This design was run with a modified .lib file in place of the original IHP SG13G2 PDK's. Gate delays, capacitances and power were changed (see the excerpt below), so these are not the results of the original IHP SG13G2. The PDK's .lef, .gds and wire RC files are unchanged.

[config.mk]
export PLATFORM = ihp-sg13g2
export DESIGN_NAME = booth4_accumulator_flat
export DESIGN_NICKNAME = d
export VERILOG_FILES = /design/src/rtl/booth4_accumulator_if.sv /design/src/rtl/booth4_accumulator.sv /design/src/flat_wrapper.sv
export SDC_FILE = /design/constraint.sdc
export NUM_CORES = 1
export LEC_CHECK = 0
export BUFFER_PORTS_ARGS = -buffer_cell sg13g2_buf_2
export CAP_MARGIN = 10
export CORE_MARGIN = 20
export CORE_UTILIZATION = 50
export DETAILED_ROUTE_END_ITERATION = 8
export HOLD_SLACK_MARGIN = 0.1
export LIB_FILES = /design/modified/sg13g2_stdcell_typ_1p20V_25C.lib
export PLACE_DENSITY_LB_ADDON = 0.25
export SETUP_SLACK_MARGIN = 0.3
export SYNTH_ARGS = -nofsm -noshare
export SYNTH_HDL_FRONTEND = slang
export SYNTH_SLANG_ARGS = --single-unit
[constraint.sdc]
create_clock -name clk -period 2.6 [get_ports clk]
set_input_delay 0.39 -clock clk [delete_from_list [all_inputs] [get_ports clk]]
set_output_delay 0.39 -clock clk [all_outputs]
set_load 0.03 [all_outputs]
[src/rtl/booth4_accumulator_if.sv]
// Product stream from the booth4 multiplier into the group accumulator,
// plus the accumulator's result and status outputs.
interface booth4_accumulator_if #(
    parameter int PROD_W = 16,
    parameter int ACC_W  = 20,
    parameter int CNT_W  = 8
);
    logic              done_sig;
    logic [PROD_W-1:0] product;
    logic [CNT_W-1:0]  len;
    logic              clear_sig;
    logic [ACC_W-1:0]  acc_out;
    logic              acc_valid;
    logic              overflow;
    logic              busy;

    modport master (
        output done_sig, product, len, clear_sig,
        input  acc_out, acc_valid, overflow, busy
    );

    modport slave (
        input  done_sig, product, len, clear_sig,
        output acc_out, acc_valid, overflow, busy
    );
endinterface

[src/rtl/booth4_accumulator.sv]
// Saturating group accumulator: sums len signed products per group and
// emits one registered result per group with a one-cycle valid pulse.
module booth4_accumulator #(
    parameter int PROD_W = 16,
    parameter int ACC_W  = 20,
    parameter int CNT_W  = 8
) (
    input logic               clk,
    input logic               rst,
    booth4_accumulator_if.slave bus
);
    typedef enum logic {IDLE, ACCUM} state_t;

    localparam logic [ACC_W-1:0] ACC_MAX = {1'b0, {(ACC_W-1){1'b1}}};
    localparam logic [ACC_W-1:0] ACC_MIN = {1'b1, {(ACC_W-1){1'b0}}};

    state_t           state;
    logic [ACC_W-1:0] acc;
    logic [CNT_W-1:0] cnt;
    logic [CNT_W-1:0] len_q;

    logic [CNT_W-1:0] len_eff;
    logic [CNT_W-1:0] cnt_next;
    logic [ACC_W:0]   base_ext;
    logic [ACC_W:0]   prod_ext;
    logic [ACC_W:0]   sum;
    logic [ACC_W-1:0] sat;
    logic             clamp;

    // Adder and clamp; in IDLE the base is zero so the first term passes
    // through the same saturating path as every later term.
    always_comb begin
        len_eff  = (bus.len == '0) ? CNT_W'(1) : bus.len;
        cnt_next = cnt + CNT_W'(1);
        base_ext = (state == ACCUM) ? {acc[ACC_W-1], acc} : '0;
        prod_ext = {{(ACC_W+1-PROD_W){bus.product[PROD_W-1]}}, bus.product};
        sum      = base_ext + prod_ext;
        clamp    = (sum[ACC_W] != sum[ACC_W-1]);
        if (!clamp) begin
            sat = sum[ACC_W-1:0];
        end else if (sum[ACC_W]) begin
            sat = ACC_MIN;
        end else begin
            sat = ACC_MAX;
        end
    end

    // Group FSM with registered result, valid pulse, sticky overflow and busy.
    always_ff @(posedge clk or negedge rst) begin
        if (!rst) begin
            state         <= IDLE;
            acc           <= '0;
            cnt           <= '0;
            len_q         <= '0;
            bus.acc_out   <= '0;
            bus.acc_valid <= 1'b0;
            bus.overflow  <= 1'b0;
            bus.busy      <= 1'b0;
        end else begin
            bus.acc_valid <= 1'b0;
            if (bus.clear_sig) begin
                state        <= IDLE;
                acc          <= '0;
                cnt          <= '0;
                bus.overflow <= 1'b0;
                bus.busy     <= 1'b0;
            end else if (bus.done_sig) begin
                if (clamp) begin
                    bus.overflow <= 1'b1;
                end
                if (state == IDLE) begin
                    len_q <= len_eff;
                    cnt   <= CNT_W'(1);
                    if (len_eff == CNT_W'(1)) begin
                        bus.acc_out   <= sat;
                        bus.acc_valid <= 1'b1;
                        bus.busy      <= 1'b0;
                    end else begin
                        acc      <= sat;
                        state    <= ACCUM;
                        bus.busy <= 1'b1;
                    end
                end else begin
                    if (cnt_next == len_q) begin
                        bus.acc_out   <= sat;
                        bus.acc_valid <= 1'b1;
                        acc           <= '0;
                        cnt           <= '0;
                        state         <= IDLE;
                        bus.busy      <= 1'b0;
                    end else begin
                        acc <= sat;
                        cnt <= cnt_next;
                    end
                end
            end
        end
    end
endmodule
[src/flat_wrapper.sv]
// flat-port wrapper written by rule: the top's interface ports become plain ports
module booth4_accumulator_flat 
#(
    parameter int PROD_W = 16,
    parameter int ACC_W  = 20,
    parameter int CNT_W  = 8
)
  (clk, rst, bus_done_sig, bus_product, bus_len, bus_clear_sig, bus_acc_out, bus_acc_valid, bus_overflow, bus_busy);
  booth4_accumulator_if #(.PROD_W(PROD_W), .ACC_W(ACC_W), .CNT_W(CNT_W)) bus_i ();
  input logic clk;
  input logic rst;
  input wire logic [$bits(bus_i.done_sig)-1:0] bus_done_sig;
  input wire logic [$bits(bus_i.product)-1:0] bus_product;
  input wire logic [$bits(bus_i.len)-1:0] bus_len;
  input wire logic [$bits(bus_i.clear_sig)-1:0] bus_clear_sig;
  output wire logic [$bits(bus_i.acc_out)-1:0] bus_acc_out;
  output wire logic [$bits(bus_i.acc_valid)-1:0] bus_acc_valid;
  output wire logic [$bits(bus_i.overflow)-1:0] bus_overflow;
  output wire logic [$bits(bus_i.busy)-1:0] bus_busy;
  assign bus_i.done_sig = bus_done_sig;
  assign bus_i.product = bus_product;
  assign bus_i.len = bus_len;
  assign bus_i.clear_sig = bus_clear_sig;
  assign bus_acc_out = bus_i.acc_out;
  assign bus_acc_valid = bus_i.acc_valid;
  assign bus_overflow = bus_i.overflow;
  assign bus_busy = bus_i.busy;
  booth4_accumulator #(.PROD_W(PROD_W), .ACC_W(ACC_W), .CNT_W(CNT_W)) u_core (.clk(clk), .rst(rst), .bus(bus_i));
endmodule
[ihp-sg13g2_excerpts/config.mk]
# From ihp-sg13g2/config.mk (excerpt)
# The design's config.mk overrides what is set with ?=.
export DONT_USE_CELLS += \
sg13g2_lgcp_1 \
sg13g2_sighold \
sg13g2_slgcp_1 \
sg13g2_dfrbp_2
export CORE_MARGIN ?= 17.5
export PLACE_DENSITY ?= 0.65
export MIN_ROUTING_LAYER    ?= Metal2
export MAX_ROUTING_LAYER    ?= Metal5
[ihp-sg13g2_excerpts/tech.lef]
# From ihp-sg13g2/lef/sg13g2_tech.lef (excerpt)
LAYER Metal2
  TYPE ROUTING ;
  DIRECTION VERTICAL ;
  PITCH 0.48 ;
  WIDTH 0.20 ;
END Metal2
LAYER Metal3
  TYPE ROUTING ;
  DIRECTION HORIZONTAL ;
  PITCH 0.42 ;
  WIDTH 0.20 ;
END Metal3
LAYER Metal4
  TYPE ROUTING ;
  DIRECTION VERTICAL ;
  PITCH 0.48 ;
  WIDTH 0.20 ;
END Metal4
LAYER Metal5
  TYPE ROUTING ;
  DIRECTION HORIZONTAL ;
  PITCH 0.42 ;
  WIDTH 0.20 ;
END Metal5
# From ihp-sg13g2/lef/sg13g2_stdcell.lef (excerpt)
SITE CoreSite
  CLASS CORE ;
  SIZE 0.48 BY 3.78 ;
END CoreSite
[ihp-sg13g2_excerpts/setRC.tcl]
# From ihp-sg13g2/setRC.tcl (excerpt)
# kohm/um and pF/um, for estimates until the routed wires are extracted.
set_layer_rc -layer Metal2 -resistance 2.53519E-03 -capacitance 1.69121E-04
set_layer_rc -layer Metal3 -resistance 1.54329E-03 -capacitance 1.82832E-04
set_layer_rc -layer Metal4 -resistance 6.31424E-04 -capacitance 1.66454E-04
set_layer_rc -layer Metal5 -resistance 6.84051E-04 -capacitance 8.57431E-05
set_wire_rc -signal -resistance 2.07259E-03 -capacitance 1.73072E-04
set_wire_rc -clock -resistance 2.48603E-03 -capacitance 1.44812E-04
[ihp-sg13g2_excerpts/modified/cells.lib]
/* modified .lib: these are not the original PDK's values */
/* Excerpt of the modified library that the flow read. It holds, for a selection of cell families,
   the type with the most instances after synthesis (run 1). It also covers part of the worst setup
   path after synthesis (run 1). Delay tables are given for some arcs of that path, cut to the rows
   and columns near its slews and loads. Of an arc's conditions, only those that set its delay on
   the path are kept. Further tables are examples, with their first few index points only.
   Everything else is left out. */
/* /design/modified/sg13g2_stdcell_typ_1p20V_25C.lib (modified) */
library (sg13g2_stdcell_typ_1p20V_25C) {
  delay_model : table_lookup;
  capacitive_load_unit (1,pf);
  leakage_power_unit : "1pW";
  time_unit : "1ns";
  voltage_unit : "1V";
  nom_voltage : 1.2;
  power_lut_template (POWER_7x7ds1) {
    variable_1 : input_transition_time;
    variable_2 : total_output_net_capacitance;
  }
  lu_table_template (TIMING_DELAY_7x7ds1) {
    variable_1 : input_net_transition;
    variable_2 : total_output_net_capacitance;
  }
  power_lut_template (passive_POWER_7x1ds1) {
    variable_1 : input_transition_time;
  }
  cell (sg13g2_a21o_1) {
    area : 12.7008;
    pin (X) {
      direction : "output";
      function : "((A1*A2)+B1)";
      max_capacitance : 0.3;
      timing () {
        related_pin : "A2";
        timing_sense : positive_unate;
        timing_type : combinational;
        when : "!B1";
        cell_rise (TIMING_DELAY_7x7ds1) {
          index_1 ("0.0186, 0.0966, 0.174");
          index_2 ("0.001, 0.0234");
          values ( \
            "0.114333, 0.209625", \
            "0.15918, 0.255045", \
            "0.191931, 0.289274" \
          );
        }
      }
    }
    pin (A1) {
      direction : "input";
      capacitance : 0.00241865;
      rise_capacitance : 0.00241188;
      fall_capacitance : 0.00242542;
    }
    pin (A2) {
      direction : "input";
      capacitance : 0.00249853;
      rise_capacitance : 0.00253774;
      fall_capacitance : 0.00245932;
    }
    pin (B1) {
      direction : "input";
      capacitance : 0.00234215;
      rise_capacitance : 0.0023994;
      fall_capacitance : 0.00228491;
    }
  }
  cell (sg13g2_a21oi_1) {
    area : 9.072;
    cell_leakage_power : 53.8042;
    pin (Y) {
      direction : "output";
      function : "!((A1*A2)+B1)";
      max_capacitance : 0.3;
    }
    pin (A1) {
      direction : "input";
      capacitance : 0.00268239;
      rise_capacitance : 0.00265747;
      fall_capacitance : 0.00270731;
    }
    pin (A2) {
      direction : "input";
      capacitance : 0.00271405;
      rise_capacitance : 0.00275528;
      fall_capacitance : 0.00267281;
    }
    pin (B1) {
      direction : "input";
      capacitance : 0.00256168;
      rise_capacitance : 0.00262443;
      fall_capacitance : 0.00249893;
    }
  }
  cell (sg13g2_and2_1) {
    area : 9.072;
    cell_leakage_power : 48.1635;
    pin (X) {
      direction : "output";
      function : "(A*B)";
      max_capacitance : 0.3;
      timing () {
        related_pin : "A";
        timing_sense : positive_unate;
        timing_type : combinational;
        cell_rise (TIMING_DELAY_7x7ds1) {
          index_1 ("0.0186, 0.0966");
          index_2 ("0.001, 0.0234, 0.039");
          values ( \
            "0.0861867, 0.175607, 0.232421", \
            "0.128033, 0.218719, 0.275434" \
          );
        }
      }
    }
    pin (A) {
      direction : "input";
      capacitance : 0.0020849;
      rise_capacitance : 0.00208638;
      fall_capacitance : 0.00208341;
    }
    pin (B) {
      direction : "input";
      capacitance : 0.00207962;
      rise_capacitance : 0.00212339;
      fall_capacitance : 0.00203585;
    }
  }
  cell (sg13g2_buf_1) {
    area : 7.2576;
    cell_leakage_power : 60.6744;
    pin (X) {
      direction : "output";
      function : "A";
      max_capacitance : 0.3;
    }
    pin (A) {
      direction : "input";
      capacitance : 0.0027387;
      rise_capacitance : 0.0027742;
      fall_capacitance : 0.0027032;
    }
  }
  cell (sg13g2_buf_4) {
    area : 14.5152;
    pin (X) {
      direction : "output";
      function : "A";
      max_capacitance : 1.2;
      timing () {
        related_pin : "A";
        timing_sense : positive_unate;
        timing_type : combinational;
        cell_rise (TIMING_DELAY_7x7ds1) {
          index_1 ("0.0966, 0.174");
          index_2 ("0.001, 0.0936");
          values ( \
            "0.130572, 0.219651", \
            "0.1648, 0.256747" \
          );
        }
      }
    }
    pin (A) {
      direction : "input";
      capacitance : 0.0044796;
      rise_capacitance : 0.00466963;
      fall_capacitance : 0.00428958;
    }
  }
  cell (sg13g2_dfrbpq_1) {
    area : 48.9888;
    cell_leakage_power : 234.837;
    pin (Q) {
      direction : "output";
      function : "IQ";
      max_capacitance : 0.3;
      timing () {
        related_pin : "CLK";
        timing_sense : non_unate;
        timing_type : rising_edge;
        cell_rise (TIMING_DELAY_7x7ds1) {
          index_1 ("0.0186, 0.0966");
          index_2 ("0.001, 0.0234");
          values ( \
            "0.223526, 0.316825", \
            "0.277253, 0.371374" \
          );
        }
      }
    }
    pin (CLK) {
      direction : "input";
      capacitance : 0.00279738;
      rise_capacitance : 0.00299904;
      fall_capacitance : 0.0025621;
      internal_power () {
        rise_power (passive_POWER_7x1ds1) {
          index_1 ("0.0186, 0.0966, 0.174");
          values ( \
            "0.0129248, 0.0124728, 0.0125037" \
          );
        }
      }
    }
    pin (D) {
      direction : "input";
      capacitance : 0.00143382;
      rise_capacitance : 0.00142363;
      fall_capacitance : 0.00144402;
    }
    pin (RESET_B) {
      direction : "input";
      capacitance : 0.00513753;
      rise_capacitance : 0.00514756;
      fall_capacitance : 0.00512916;
    }
    ff (IQ,IQN) {
      clear : "RESET_B'";
      clocked_on : "CLK";
      next_state : "D";
    }
  }
  cell (sg13g2_inv_1) {
    area : 5.4432;
    cell_leakage_power : 42.2121;
    pin (Y) {
      direction : "output";
      function : "!(A)";
      max_capacitance : 0.3;
      timing () {
        related_pin : "A";
        timing_sense : negative_unate;
        timing_type : combinational;
        cell_rise (TIMING_DELAY_7x7ds1) {
          index_1 ("0.0186, 0.0966, 0.174");
          index_2 ("0.001, 0.0234, 0.039");
          values ( \
            "0.0238551, 0.0984804, 0.148639", \
            "0.0462067, 0.14776, 0.199917", \
            "0.0573728, 0.186795, 0.245035" \
          );
        }
      }
    }
    pin (A) {
      direction : "input";
      capacitance : 0.0030395;
      rise_capacitance : 0.00309435;
      fall_capacitance : 0.00298465;
    }
  }
  cell (sg13g2_mux2_1) {
    area : 18.144;
    cell_leakage_power : 167.511;
    pin (X) {
      direction : "output";
      function : "(!S*A0)+(S*A1)";
      max_capacitance : 0.3;
      timing () {
        related_pin : "S";
        timing_sense : positive_unate;
        timing_type : combinational;
        when : "(!A0 * A1)";
        cell_fall (TIMING_DELAY_7x7ds1) {
          index_1 ("0.0966, 0.174");
          index_2 ("0.001, 0.0234");
          values ( \
            "0.149818, 0.221206", \
            "0.173543, 0.246384" \
          );
        }
      }
    }
    pin (A0) {
      direction : "input";
      capacitance : 0.00241908;
      rise_capacitance : 0.00245602;
      fall_capacitance : 0.00238213;
    }
    pin (A1) {
      direction : "input";
      capacitance : 0.00250961;
      rise_capacitance : 0.0025464;
      fall_capacitance : 0.00247282;
    }
    pin (S) {
      direction : "input";
      capacitance : 0.00439377;
      rise_capacitance : 0.00443403;
      fall_capacitance : 0.00435351;
    }
  }
  cell (sg13g2_nand2_1) {
    area : 7.2576;
    cell_leakage_power : 29.2484;
    pin (Y) {
      direction : "output";
      function : "!(A*B)";
      max_capacitance : 0.3;
      internal_power () {
        related_pin : "B";
        rise_power (POWER_7x7ds1) {
          index_1 ("0.0186, 0.0966");
          index_2 ("0.001, 0.0234, 0.039");
          values ( \
            "0.00220587, 0.00237271, 0.0023448", \
            "0.00203336, 0.00221878, 0.00222465" \
          );
        }
      }
    }
    pin (A) {
      direction : "input";
      capacitance : 0.00360741;
      rise_capacitance : 0.00365955;
      fall_capacitance : 0.00355528;
    }
    pin (B) {
      direction : "input";
      capacitance : 0.00372265;
      rise_capacitance : 0.00387004;
      fall_capacitance : 0.00357525;
    }
  }
  cell (sg13g2_nand3_1) {
    area : 9.072;
    pin (Y) {
      direction : "output";
      function : "!(A*B*C)";
      max_capacitance : 0.3;
      timing () {
        related_pin : "C";
        timing_sense : negative_unate;
        timing_type : combinational;
        cell_fall (TIMING_DELAY_7x7ds1) {
          index_1 ("0.0186, 0.0966");
          index_2 ("0.001, 0.0234");
          values ( \
            "0.0937278, 0.315721", \
            "0.135944, 0.366971" \
          );
        }
      }
    }
    pin (A) {
      direction : "input";
      capacitance : 0.00359971;
      rise_capacitance : 0.00364467;
      fall_capacitance : 0.00355475;
    }
    pin (B) {
      direction : "input";
      capacitance : 0.00376186;
      rise_capacitance : 0.00389364;
      fall_capacitance : 0.00363009;
    }
    pin (C) {
      direction : "input";
      capacitance : 0.00372396;
      rise_capacitance : 0.00387531;
      fall_capacitance : 0.00357261;
    }
  }
  cell (sg13g2_nor2_1) {
    area : 7.2576;
    cell_leakage_power : 44.7787;
    pin (Y) {
      direction : "output";
      function : "!(A+B)";
      max_capacitance : 0.3;
      timing () {
        related_pin : "A";
        timing_sense : negative_unate;
        timing_type : combinational;
        cell_rise (TIMING_DELAY_7x7ds1) {
          index_1 ("0.0186, 0.0966, 0.174");
          index_2 ("0.001, 0.0234");
          values ( \
            "0.0444648, 0.183292", \
            "0.0695472, 0.216282", \
            "0.0831761, 0.245068" \
          );
        }
      }
    }
    pin (A) {
      direction : "input";
      capacitance : 0.00273661;
      rise_capacitance : 0.00271096;
      fall_capacitance : 0.00276226;
    }
    pin (B) {
      direction : "input";
      capacitance : 0.00262715;
      rise_capacitance : 0.00269349;
      fall_capacitance : 0.00256081;
    }
  }
  cell (sg13g2_o21ai_1) {
    area : 9.072;
    cell_leakage_power : 48.1232;
    pin (Y) {
      direction : "output";
      function : "!((A1+A2)*B1)";
      max_capacitance : 0.3;
      timing () {
        related_pin : "A1";
        timing_sense : negative_unate;
        timing_type : combinational;
        cell_rise (TIMING_DELAY_7x7ds1) {
          index_1 ("0.0186, 0.0966, 0.174, 0.3294");
          index_2 ("0.001, 0.0234");
          values ( \
            "0.112294, 0.375693", \
            "0.160185, 0.430134", \
            "0.191325, 0.476725", \
            "0.235502, 0.561995" \
          );
        }
      }
      internal_power () {
        related_pin : "B1";
        rise_power (POWER_7x7ds1) {
          index_1 ("0.0186, 0.0966");
          index_2 ("0.001, 0.0234, 0.039");
          values ( \
            "0.00179519, 0.00233957, 0.00233149", \
            "0.00163261, 0.00208938, 0.00213069" \
          );
        }
      }
    }
    pin (A1) {
      direction : "input";
      capacitance : 0.00394471;
      rise_capacitance : 0.00405309;
      fall_capacitance : 0.00383634;
    }
    pin (A2) {
      direction : "input";
      capacitance : 0.0039085;
      rise_capacitance : 0.00412722;
      fall_capacitance : 0.00368978;
    }
    pin (B1) {
      direction : "input";
      capacitance : 0.00375527;
      rise_capacitance : 0.00386056;
      fall_capacitance : 0.00364998;
    }
  }
  cell (sg13g2_or3_1) {
    area : 12.7008;
    cell_leakage_power : 56.0846;
    pin (X) {
      direction : "output";
      function : "(A+B+C)";
      max_capacitance : 0.3;
    }
    pin (A) {
      direction : "input";
      capacitance : 0.00223104;
      rise_capacitance : 0.00224014;
      fall_capacitance : 0.00222195;
    }
    pin (B) {
      direction : "input";
      capacitance : 0.00217376;
      rise_capacitance : 0.00220537;
      fall_capacitance : 0.00214216;
    }
    pin (C) {
      direction : "input";
      capacitance : 0.00206665;
      rise_capacitance : 0.00214948;
      fall_capacitance : 0.00198383;
    }
  }
  cell (sg13g2_or4_1) {
    area : 14.5152;
    pin (X) {
      direction : "output";
      function : "(A+B+C+D)";
      max_capacitance : 0.3;
      timing () {
        related_pin : "D";
        timing_sense : positive_unate;
        timing_type : combinational;
        cell_rise (TIMING_DELAY_7x7ds1) {
          index_1 ("0.0186, 0.0966, 0.174");
          index_2 ("0.001, 0.0234");
          values ( \
            "0.0517286, 0.111499", \
            "0.0850909, 0.145696", \
            "0.106137, 0.168015" \
          );
        }
      }
    }
    pin (A) {
      direction : "input";
      capacitance : 0.00222555;
      rise_capacitance : 0.00223688;
      fall_capacitance : 0.00221422;
    }
    pin (B) {
      direction : "input";
      capacitance : 0.00214755;
      rise_capacitance : 0.00217774;
      fall_capacitance : 0.00211737;
    }
    pin (C) {
      direction : "input";
      capacitance : 0.00211938;
      rise_capacitance : 0.00216322;
      fall_capacitance : 0.00207554;
    }
    pin (D) {
      direction : "input";
      capacitance : 0.00204877;
      rise_capacitance : 0.00213845;
      fall_capacitance : 0.00195909;
    }
  }
  cell (sg13g2_xnor2_1) {
    area : 14.5152;
    cell_leakage_power : 79.8545;
    pin (Y) {
      direction : "output";
      function : "!(A^B)";
      max_capacitance : 0.3;
      timing () {
        related_pin : "A";
        timing_sense : non_unate;
        timing_type : combinational;
        cell_rise (TIMING_DELAY_7x7ds1) {
          index_1 ("0.0186, 0.0966, 0.174");
          index_2 ("0.001, 0.0234");
          values ( \
            "0.069083, 0.236747", \
            "0.104061, 0.2776", \
            "0.12579, 0.312886" \
          );
        }
      }
    }
    pin (A) {
      direction : "input";
      capacitance : 0.00550935;
      rise_capacitance : 0.00554188;
      fall_capacitance : 0.00547683;
    }
    pin (B) {
      direction : "input";
      capacitance : 0.00498654;
      rise_capacitance : 0.00500742;
      fall_capacitance : 0.00496567;
    }
  }
}
# results with the modified .lib
Use of the excerpt's cells after synthesis (run 1)
{ "synth_cells_by_type": {"columns": ["lib_cell", "n", "total_area_um2"], "rows": [
  ["o21ai_1", 78, 707.6],
  ["dfrbpq_1", 60, 2939.3],
  ["nand2_1", 59, 428.2],
  ["a21oi_1", 39, 353.8],
  ["nor2_1", 37, 268.5],
  ["xnor2_1", 23, 333.8],
  ["mux2_1", 21, 381.0],
  ["inv_1", 18, 98.0],
  ["buf_1", 17, 123.4],
  ["and2_1", 16, 145.2],
  ["a21o_1", 15, 190.5],
  ["nand3_1", 13, 117.9],
  ["or3_1", 8, 101.6],
  ["or4_1", 3, 43.5],
  ["buf_4", 2, 29.0],
  ["other types (23)", 131, 1674.0],
  ["all cells", 540, 7935.5]
]} }

Cell delays on the worst setup path before layout (run 1)
No wires, ideal clock.
{ "synth_launch": {"kind": "input-to-reg", "port_arrival_ns": 0.3900} }
{ "synth_arcs": {"columns": ["lib_cell", "arc", "edge_in_out", "in_slew_ns", "load_cap_pF", "arc_delay_ns"], "rows": [
  ["buf_16", "A to X", "fall to fall", 0.0000, 0.0331, 0.0696],
  ["o21ai_1", "A2 to Y", "fall to rise", 0.0250, 0.0043, 0.1412],
  ["or4_1", "D to X", "rise to rise", 0.1337, 0.0039, 0.1030],
  ["nand3_1", "C to Y", "rise to fall", 0.0280, 0.0145, 0.2337],
  ["a221oi_1", "B2 to Y", "fall to rise", 0.2406, 0.0082, 0.3253],
  ["a21oi_2", "A2 to Y", "rise to fall", 0.2543, 0.0124, 0.1798],
  ["o21ai_1", "A1 to Y", "fall to rise", 0.1115, 0.0047, 0.2109],
  ["buf_4", "A to X", "rise to rise", 0.1557, 0.0327, 0.1880],
  ["nand3_1", "B to Y", "rise to fall", 0.0632, 0.0044, 0.1462],
  ["mux2_1", "S to X", "fall to fall", 0.1148, 0.0038, 0.1645],
  ["o21ai_1", "A1 to Y", "fall to rise", 0.0412, 0.0051, 0.1746],
  ["a21o_1", "A2 to X", "rise to rise", 0.1634, 0.0014, 0.1893]
]} }
{ "synth_path_end": {"arrival_ns": 2.5160, "required_ns": 2.4282, "path_slack_ns": -0.0878} }

# results with the modified .lib
==> results.md, run 1 <==
- Drt wl/cell: 24.5 µm
- Worst-path cell chain: buf_8 -> and2_1 -> buf_1 -> buf_1 -> buf_1 -> buf_1 -> buf_1 -> buf_1 -> buf_1 -> buf_1 -> buf_1 -> buf_1 -> buf_1 -> buf_2 -> nor2_2 -> o21ai_1 -> o21ai_1 -> and3_1 -> nor3_2 -> xnor2_1 -> o21ai_1 -> a21o_1
- Post-Route WL: 18900 µm
- Reg2Reg Setup Slack: -0.42 ns
- WP data arrival: 3.28 ns
- Starting Density: 52.2%
- Least-Margin Pin Slew: 0.386 ns
- N_taps: 0
- Filler instances: 774
- Final Worst Setup Slack: -0.423 ns
- Skew-Pair Late Insertion Delay: 0.44 ns
- Cell area after synthesis: 7940 µm²
- GRT Residual Overflow: 0
- Reg2reg path depth: 22
- Row cnt: 32
- Hold path endpoint: u_core.cnt[0]
- Area contributors post-synth: dfrbpq_1 (37%), o21ai_1 (8.9%), nand2_1 (5.4%), mux2_1 (4.8%), a21oi_1 (4.5%)
- Initial antenna violation count: 0
- Post-Syn Nets: 568
- Core box area: 15200 µm²
- Final setup vio count: 42
- F_max: 331 MHz
- Storage cell area: 2950 µm²
- Most frequent cells in the layout: buf_1 (161), o21ai_1 (78), buf_2 (77)
- Inserted Clock Buffers: 17
- DP Cell Count: 666
- Die Wd: 166 µm
- Final period utilization: 116%
- Failing checks: max-fanout violations, negative setup slack
- Initial DRC Count: 318
- Final hold violations: 0
- Post-route insts no fill: 772
- Layout Area Growth over Synthesis: 27.2%
- Worst reg2reg endpoint: u_core.acc[11]
- Power density over the cells: 324 nW/µm²
- Reg2reg start: u_core.acc[8]
- I/O pin total: 51
- Via count: 4856
- Mean Syn Cell Area: 14.7 µm²
- Clock Pin Slew Worst Setup and Hold Paths: 0.04 ns
- Max cap viols: 0
- Final min period: 3.02 ns
- Top cell type by total area after synthesis: dfrbpq_1
- Max stage delay cell, worst path: o21ai_1
- Clock sink count: 60
- CP endpoint kind: register
- H-tree depth: 4
- Chip Height: 166 µm
- Cell mode on critical path: buf_1
- Area of the multi-input gates: 4450 µm²
- DR pass1 iterations: 4
- Synthesized flop and latch total: 60
- Min-Delay Path Class: input pin to register
- Root Driver: buf_4
- Critical path fanouts, max: 4
- Clock Skew: 0.0126 ns
- Status: complete, but fails checks
- Crit path kind: register to register
- Yosys cell types: 38
- CTS tree: built
- Share of layout cells above drive strength 1: 20.3%
- Vias per Instance: 6.29
- Largest stage delay on the critical path: 0.31 ns
- Antenna-violating nets left: 0
- Die area: 27600 µm²
- Max-fanout violation count: 1
- Gpl congestion: 0.498
- Worst Min Path Start: bus_clear_sig
- CTS hold repair buffers: 0
- Share of the synthesized area in the top cell type: 37.0%
- Hold Path Depth: 2
- Startpoint types: register
- IO buf count: 50
- Slew Viols, Final: 0
- First-pass GRT wire length: 29400 µm
- Clk buf depth: 2
- CP Data Required Time: 2.86 ns
- Ant diodes: 0
- Post-DP HPWL: 13400 µm
- Post-synthesis cell count: 540
- Worst slew margin: 84.6%
- YS warnings: 1
- DRC errors left: 0
- Leak: 222 nW
- Share of the yosys chip area belonging to registers: 37.0%
- Vias in the first global route: 4638
- Fin nets: 798
- Largest net degree at the start of global routing: 17
- Peak supply drop: 8450 µV
- Final TNS setup: -11.98 ns
- Gr usage total: 9.08%
- Leading cell type in the layout, fill and taps excluded: buf_1
- RSZ-0062 raised after global routing: true
- Post-route core utilization: 66.4%
## synth_stat cells
cell,instances
a21o_1,15
a21oi_1,39
a21oi_2,3
a221oi_1,11
a22oi_1,17
and2_1,16
and3_1,6
and4_1,2
buf_1,17
buf_16,2
buf_2,8
buf_4,2
buf_8,10
dfrbpq_1,60
dlygate4sd1_1,1
inv_1,18
inv_2,1
mux2_1,21
nand2_1,59
nand2_2,4
nand2b_1,12
nand2b_2,2
nand3_1,13
nand3b_1,4
nand4_1,3
nor2_1,37
nor2b_1,6
nor3_1,14
nor4_1,6
nor4_2,2
o21ai_1,78
or2_1,7
or2_2,1
or3_1,8
or3_2,1
or4_1,3
xnor2_1,23
xor2_1,8
## repair_timing
item,CTS,global route
endpoints found under the setup margin,50,51
setup buffers,56,29
hold endpoints to repair,0,0
gates cloned,0,0
gates resized for setup,32,26
pin swaps,29,37
## worst max-delay path by stage
stage                         startpoint             end  slack (ns)  depth (start not counted)
after floorplan           bus_product[7]  u_core.acc[17]       -0.03                         12
after global placement    bus_product[1]  u_core.acc[17]       -0.33                         13
after detailed placement  bus_product[4]  u_core.acc[17]       -0.41                         13
after CTS                   u_core.state  u_core.acc[17]       -0.26                         12
after global routing       u_core.acc[8]  u_core.acc[11]       -0.58                         22
final                      u_core.acc[8]  u_core.acc[11]       -0.42                         22
## registers in the layout, indices dropped and copies added, names as in the netlist
register,cells
u_core.acc,20
u_core.bus.acc_out,20
u_core.cnt,8
u_core.len_q,8
u_core.bus.acc_valid,1
u_core.bus.busy,1
u_core.bus.overflow,1
u_core.state,1
## worst max-delay path: cells and delay by family (launching register included)
| family | cells | cell delay [ns] |
|---|---|---|
| simple gates | 4 | 0.40 |
| compound gates | 4 | 0.87 |
| buf+inv | 13 | 1.09 |
| flops | 1 | 0.30 |
| xor+xnor | 1 | 0.20 |
## kinds of logic after synthesis
| logic type | count (synthesis) | share of synthesized area (%) |
|---|---|---|
| AO/OA/AOI/OAI | 163 | 20.7 |
| XOR/XNOR | 31 | 5.67 |
| buffers and inverters | 59 | 8.46 |
| flip-flops | 60 | 37.0 |
| multiplexers | 21 | 4.80 |
| AND/OR/NAND/NOR | 206 | 23.4 |
## per-layer routing
metal | track usage [%] | up-vias | wire [µm]
Metal5 | 0 | - | 5
Metal4 | 0 | 4 | 1090
Metal3 | 14.1 | 233 | 8270
Metal2 | 23.3 | 2221 | 9590
Metal1 | - | 2398 | -
## area by class of cell
cell class                 instances  area share [%]
multi-input combinational        421            44.1
sequential                        60            29.3
clock inverter                     4           0.216
clock buffer                      17            3.88
timing repair buffer             251            21.5
inverter                          19            1.06
## power breakdown
group | total (mW) | internal [mW] | switching [mW]
clock network | 0.865 | 0.566 | 0.298
logic | 0.704 | 0.345 | 0.358
registers | 1.70 | 1.64 | 0.0610
## stage by stage
step / hold WS (ns) / setup slack [ns] / power [mW] / instance area (µm²)
4_1_cts: 0.170 / -0.256 / 3.25 / 9800
3_5_place_dp: 0.415 / -0.413 / 2.36 / 8810
2_1_floorplan: 0.393 / -0.0328 / 2.20 / 8090
5_1_grt: 0.153 / -0.579 / 3.39 / 10100
3_3_place_gp: 0.409 / -0.331 / 2.34 / 8810
6_report: 0.182 / -0.423 / 3.27 / 10100
No activity file was read; power rests on OpenSTA's default activity.
==> run 2, diff against run 1 <==
--- a/config.mk
+++ b/config.mk
@@ -8,4 +8,5 @@
 export BUFFER_PORTS_ARGS = -buffer_cell sg13g2_buf_2
 export CAP_MARGIN = 10
+export CORE_ASPECT_RATIO = 1.5
 export CORE_MARGIN = 20
 export CORE_UTILIZATION = 50
==> constraint.sdc (replaced) <==
create_clock -name clk -period 2.6 [get_ports clk]
set_input_delay 0.13 -clock clk [delete_from_list [all_inputs] [get_ports clk]]
set_output_delay 0.13 -clock clk [all_outputs]
set_load 0.03 [all_outputs]
# results with the modified .lib
==> results.md, run 2 (synthesis results as in run 1) <==
- Crit. path cell count: 15 (-32%)
- First-pass GRT wire length: 27200 µm (-7.7%)
- Least-Margin Pin Slew: 0.423 ns (+0.0366 ns)
- Crit path buffers/inverters: 5 (-8)
- H-tree depth: 4 (unchanged)
- Worst-path cell chain: o21ai_1 -> nand4_1 -> nand3_1 -> buf_2 -> nand4_1 -> buf_2 -> a21oi_2 -> o21ai_1 -> buf_4 -> buf_2 -> and2_1 -> a221oi_1 -> o21ai_1 -> buf_1 -> mux2_1
- Place WS: -0.306 ns (+0.108 ns)
- Final hold slack: 0.114 ns (-0.0679 ns)
- Metal3 wire len: 6690 µm (-19%)
- Final min period: 2.85 ns (-0.169 ns)
- Worst setup path endpoint: u_core.bus.acc_out[17]
- F_max: 350 MHz (+5.9%)
- Drt wl/cell: 23.9 µm (-2.5%)
- DR pass1 iterations: 4 (unchanged)
- Core box area: 15500 µm² (+1.6%)
- Clock sink count: 60 (unchanged)
- Initial DRC Count: 373 (+17%)
- Post-route core utilization: 65.9% (-0.48 points)
- Slew Viols, Final: 0 (unchanged)
- Inserted Clock Buffers: 17 (unchanged)
- Vias in the first global route: 4374 (-5.7%)
- Reg2reg path depth: 15 (-32%)
- Final hold violations: 0 (unchanged)
- Initial antenna violation count: 0 (unchanged)
- Post-Route WL: 17400 µm (-8.2%)
- Peak supply drop: 5140 µV (-39%)
- Metal4 wire len: 1060 µm (-2.2%)
- Crit path kind: register to register
- Wire length on Metal2: 9610 µm (+0.23%)
- Max cap viols: 0 (unchanged)
- Layout Area Growth over Synthesis: 28.3%
- Largest registers: u_core.acc (20), u_core.bus.acc_out (20)
- Post-DP HPWL: 13400 µm (+0.19%)
- Leading cell type in the layout, fill and taps excluded: buf_1
- Largest stage delay on the critical path: 0.29 ns (-0.02 ns)
- I/O pin total: 51 (unchanged)
- Die Wd: 143 µm (-14%)
- Reg2reg start: u_core.acc[8]
- Antenna-violating nets left: 0 (unchanged)
- Leak: 235 nW (+5.8%)
- CP startpoint: u_core.acc[8]
- Starting Density: 51.3% (-0.83 points)
- Via count: 4568 (-5.9%)
- CP Data Required Time: 2.81 ns (-0.05 ns)
- Clock Skew: 0.00872 ns (-0.00391 ns)
- Startpoint types: register
- Row cnt: 40 (+25%)
- Largest net degree at the start of global routing: 17 (unchanged)
- DRC errors left: 0 (unchanged)
- Clock Pin Slew Worst Setup and Hold Paths: 0.03 ns (about the same)
- GRT Residual Overflow: 0 (unchanged)
- Failing checks: max-fanout violations, negative setup slack
- Dpl cell area: 8770 µm² (-0.39%)
- Share of layout cells above drive strength 1: 21.0% (+0.71 points)
- IO buf count: 50 (unchanged)
- CTS tree: built
- CP endpoint kind: register
- Clk buf depth: 2 (unchanged)
- Vias per Instance: 6.28 (-0.11%)
- Root Driver: buf_8
- Critical path fanouts, max: 5 (+1)
- Min-Delay Path Class: input pin to register
- Die area: 27800 µm² (+0.75%)
- Reg2Reg Setup Slack: -0.25 ns (+0.17 ns)
- Final Worst Setup Slack: -0.254 ns (+0.169 ns)
- Max-fanout violation count: 1 (unchanged)
- Worst reg2reg endpoint: u_core.bus.acc_out[17]
- Worst slew margin: 83.1% (-1.5 points)
- Fin nets: 745 (-6.6%)
- Ant diodes: 0 (unchanged)
- WP data arrival: 3.07 ns (-0.21 ns)
- Gpl congestion: 0.501 (+0.52%)
- Status: complete, but fails checks
- N_taps: 0 (unchanged)
- RSZ-0062 raised after global routing: true
- Finished Cell Area: 10200 µm² (+0.88%)
- Chip Height: 194 µm (+17%)
- DP Cell Count: 662 (-0.60%)
- Skew-Pair Late Insertion Delay: 0.38 ns (-0.06 ns)
- CP delay by family, top: compound AO/OA/AOI/OAI gates
- Max stage delay cell, worst path: dfrbpq_2
- Gr usage total: 8.70% (-0.38 points)
- Power density over the cells: 388 nW/µm² (+20%)
- Final period utilization: 110% (-6.5 points)
- Final setup vio count: 41 (-2.4%)
- Post-route insts no fill: 727 (-5.8%)
- Most frequent cells in the layout: buf_1 (111), o21ai_1 (78), buf_2 (72)
[run 2: changes by cell type in the layout (fill, tap and decap cells not counted), sizes merged]
cell | previous run | this run
buf | 268 | 213
dlygate4sd3 | 0 | 10
[run 2: timing repair]
item,CTS,global route
setup endpoints to repair,49,52
hold buffers,10,0
gates cloned,0,0
setup buffers,19,7
hold endpoints to repair,16,0
pin swaps,19,30
resized for setup,30,20
[run 2: area by class of cell]
| type | count | area [µm²] |
|---|---|---|
| Fill cell | 785 | 5280 |
| Multi-Input combinational cell | 421 | 4440 |
| Sequential cell | 60 | 2960 |
| Timing Repair Buffer | 198 | 1850 |
| Clock buffer | 25 | 807 |
| Inverter | 19 | 107 |
| Clock inverter | 4 | 21.8 |
[run 2: where the power goes]
part	switching (mW)	internal [mW]
registers	0.0613	1.65
clock network	0.393	1.16
logic	0.350	0.338
total	0.804	3.14
[run 2: worst min-delay path by stage]
stage,start,end,slack [ns],depth (start not counted)
5_1_grt,bus_len[6],u_core.len_q[0],0.13,4
4_1_cts,bus_done_sig,u_core.cnt[0],0.10,3
6_report,bus_done_sig,u_core.cnt[0],0.11,3
2_1_floorplan,rst,u_core.acc[0],0.27,0
3_3_place_gp,bus_clear_sig,u_core.cnt[0],0.35,2
3_5_place_dp,bus_clear_sig,u_core.cnt[0],0.36,2
[run 2: metal layers]
layer,GRT usage [%],share of wire [%],up-vias
Metal1,-,-,2303
Metal2,23.8,55,2049
Metal3,12.0,38,206
Metal4,0.475,6.1,10
Metal5,0,0.19,-
[run 2: stage by stage]
stage	total power [mW]	TNS, ns
after CTS	3.95	-2.24
final	3.95	-4.55
after global placement	2.34	-4.59
after floorplan	2.20	0
after detailed placement	2.36	-6.23
after global routing	4.07	-11.28
[run 2: worst min-delay path, delay by kind of cell]
kind | cells | cell delay (ns)
AOI/OAI and AO/OA | 1 | 0.16
buffers and inverters | 1 | 0.11
and+or+nand+nor | 1 | 0.04
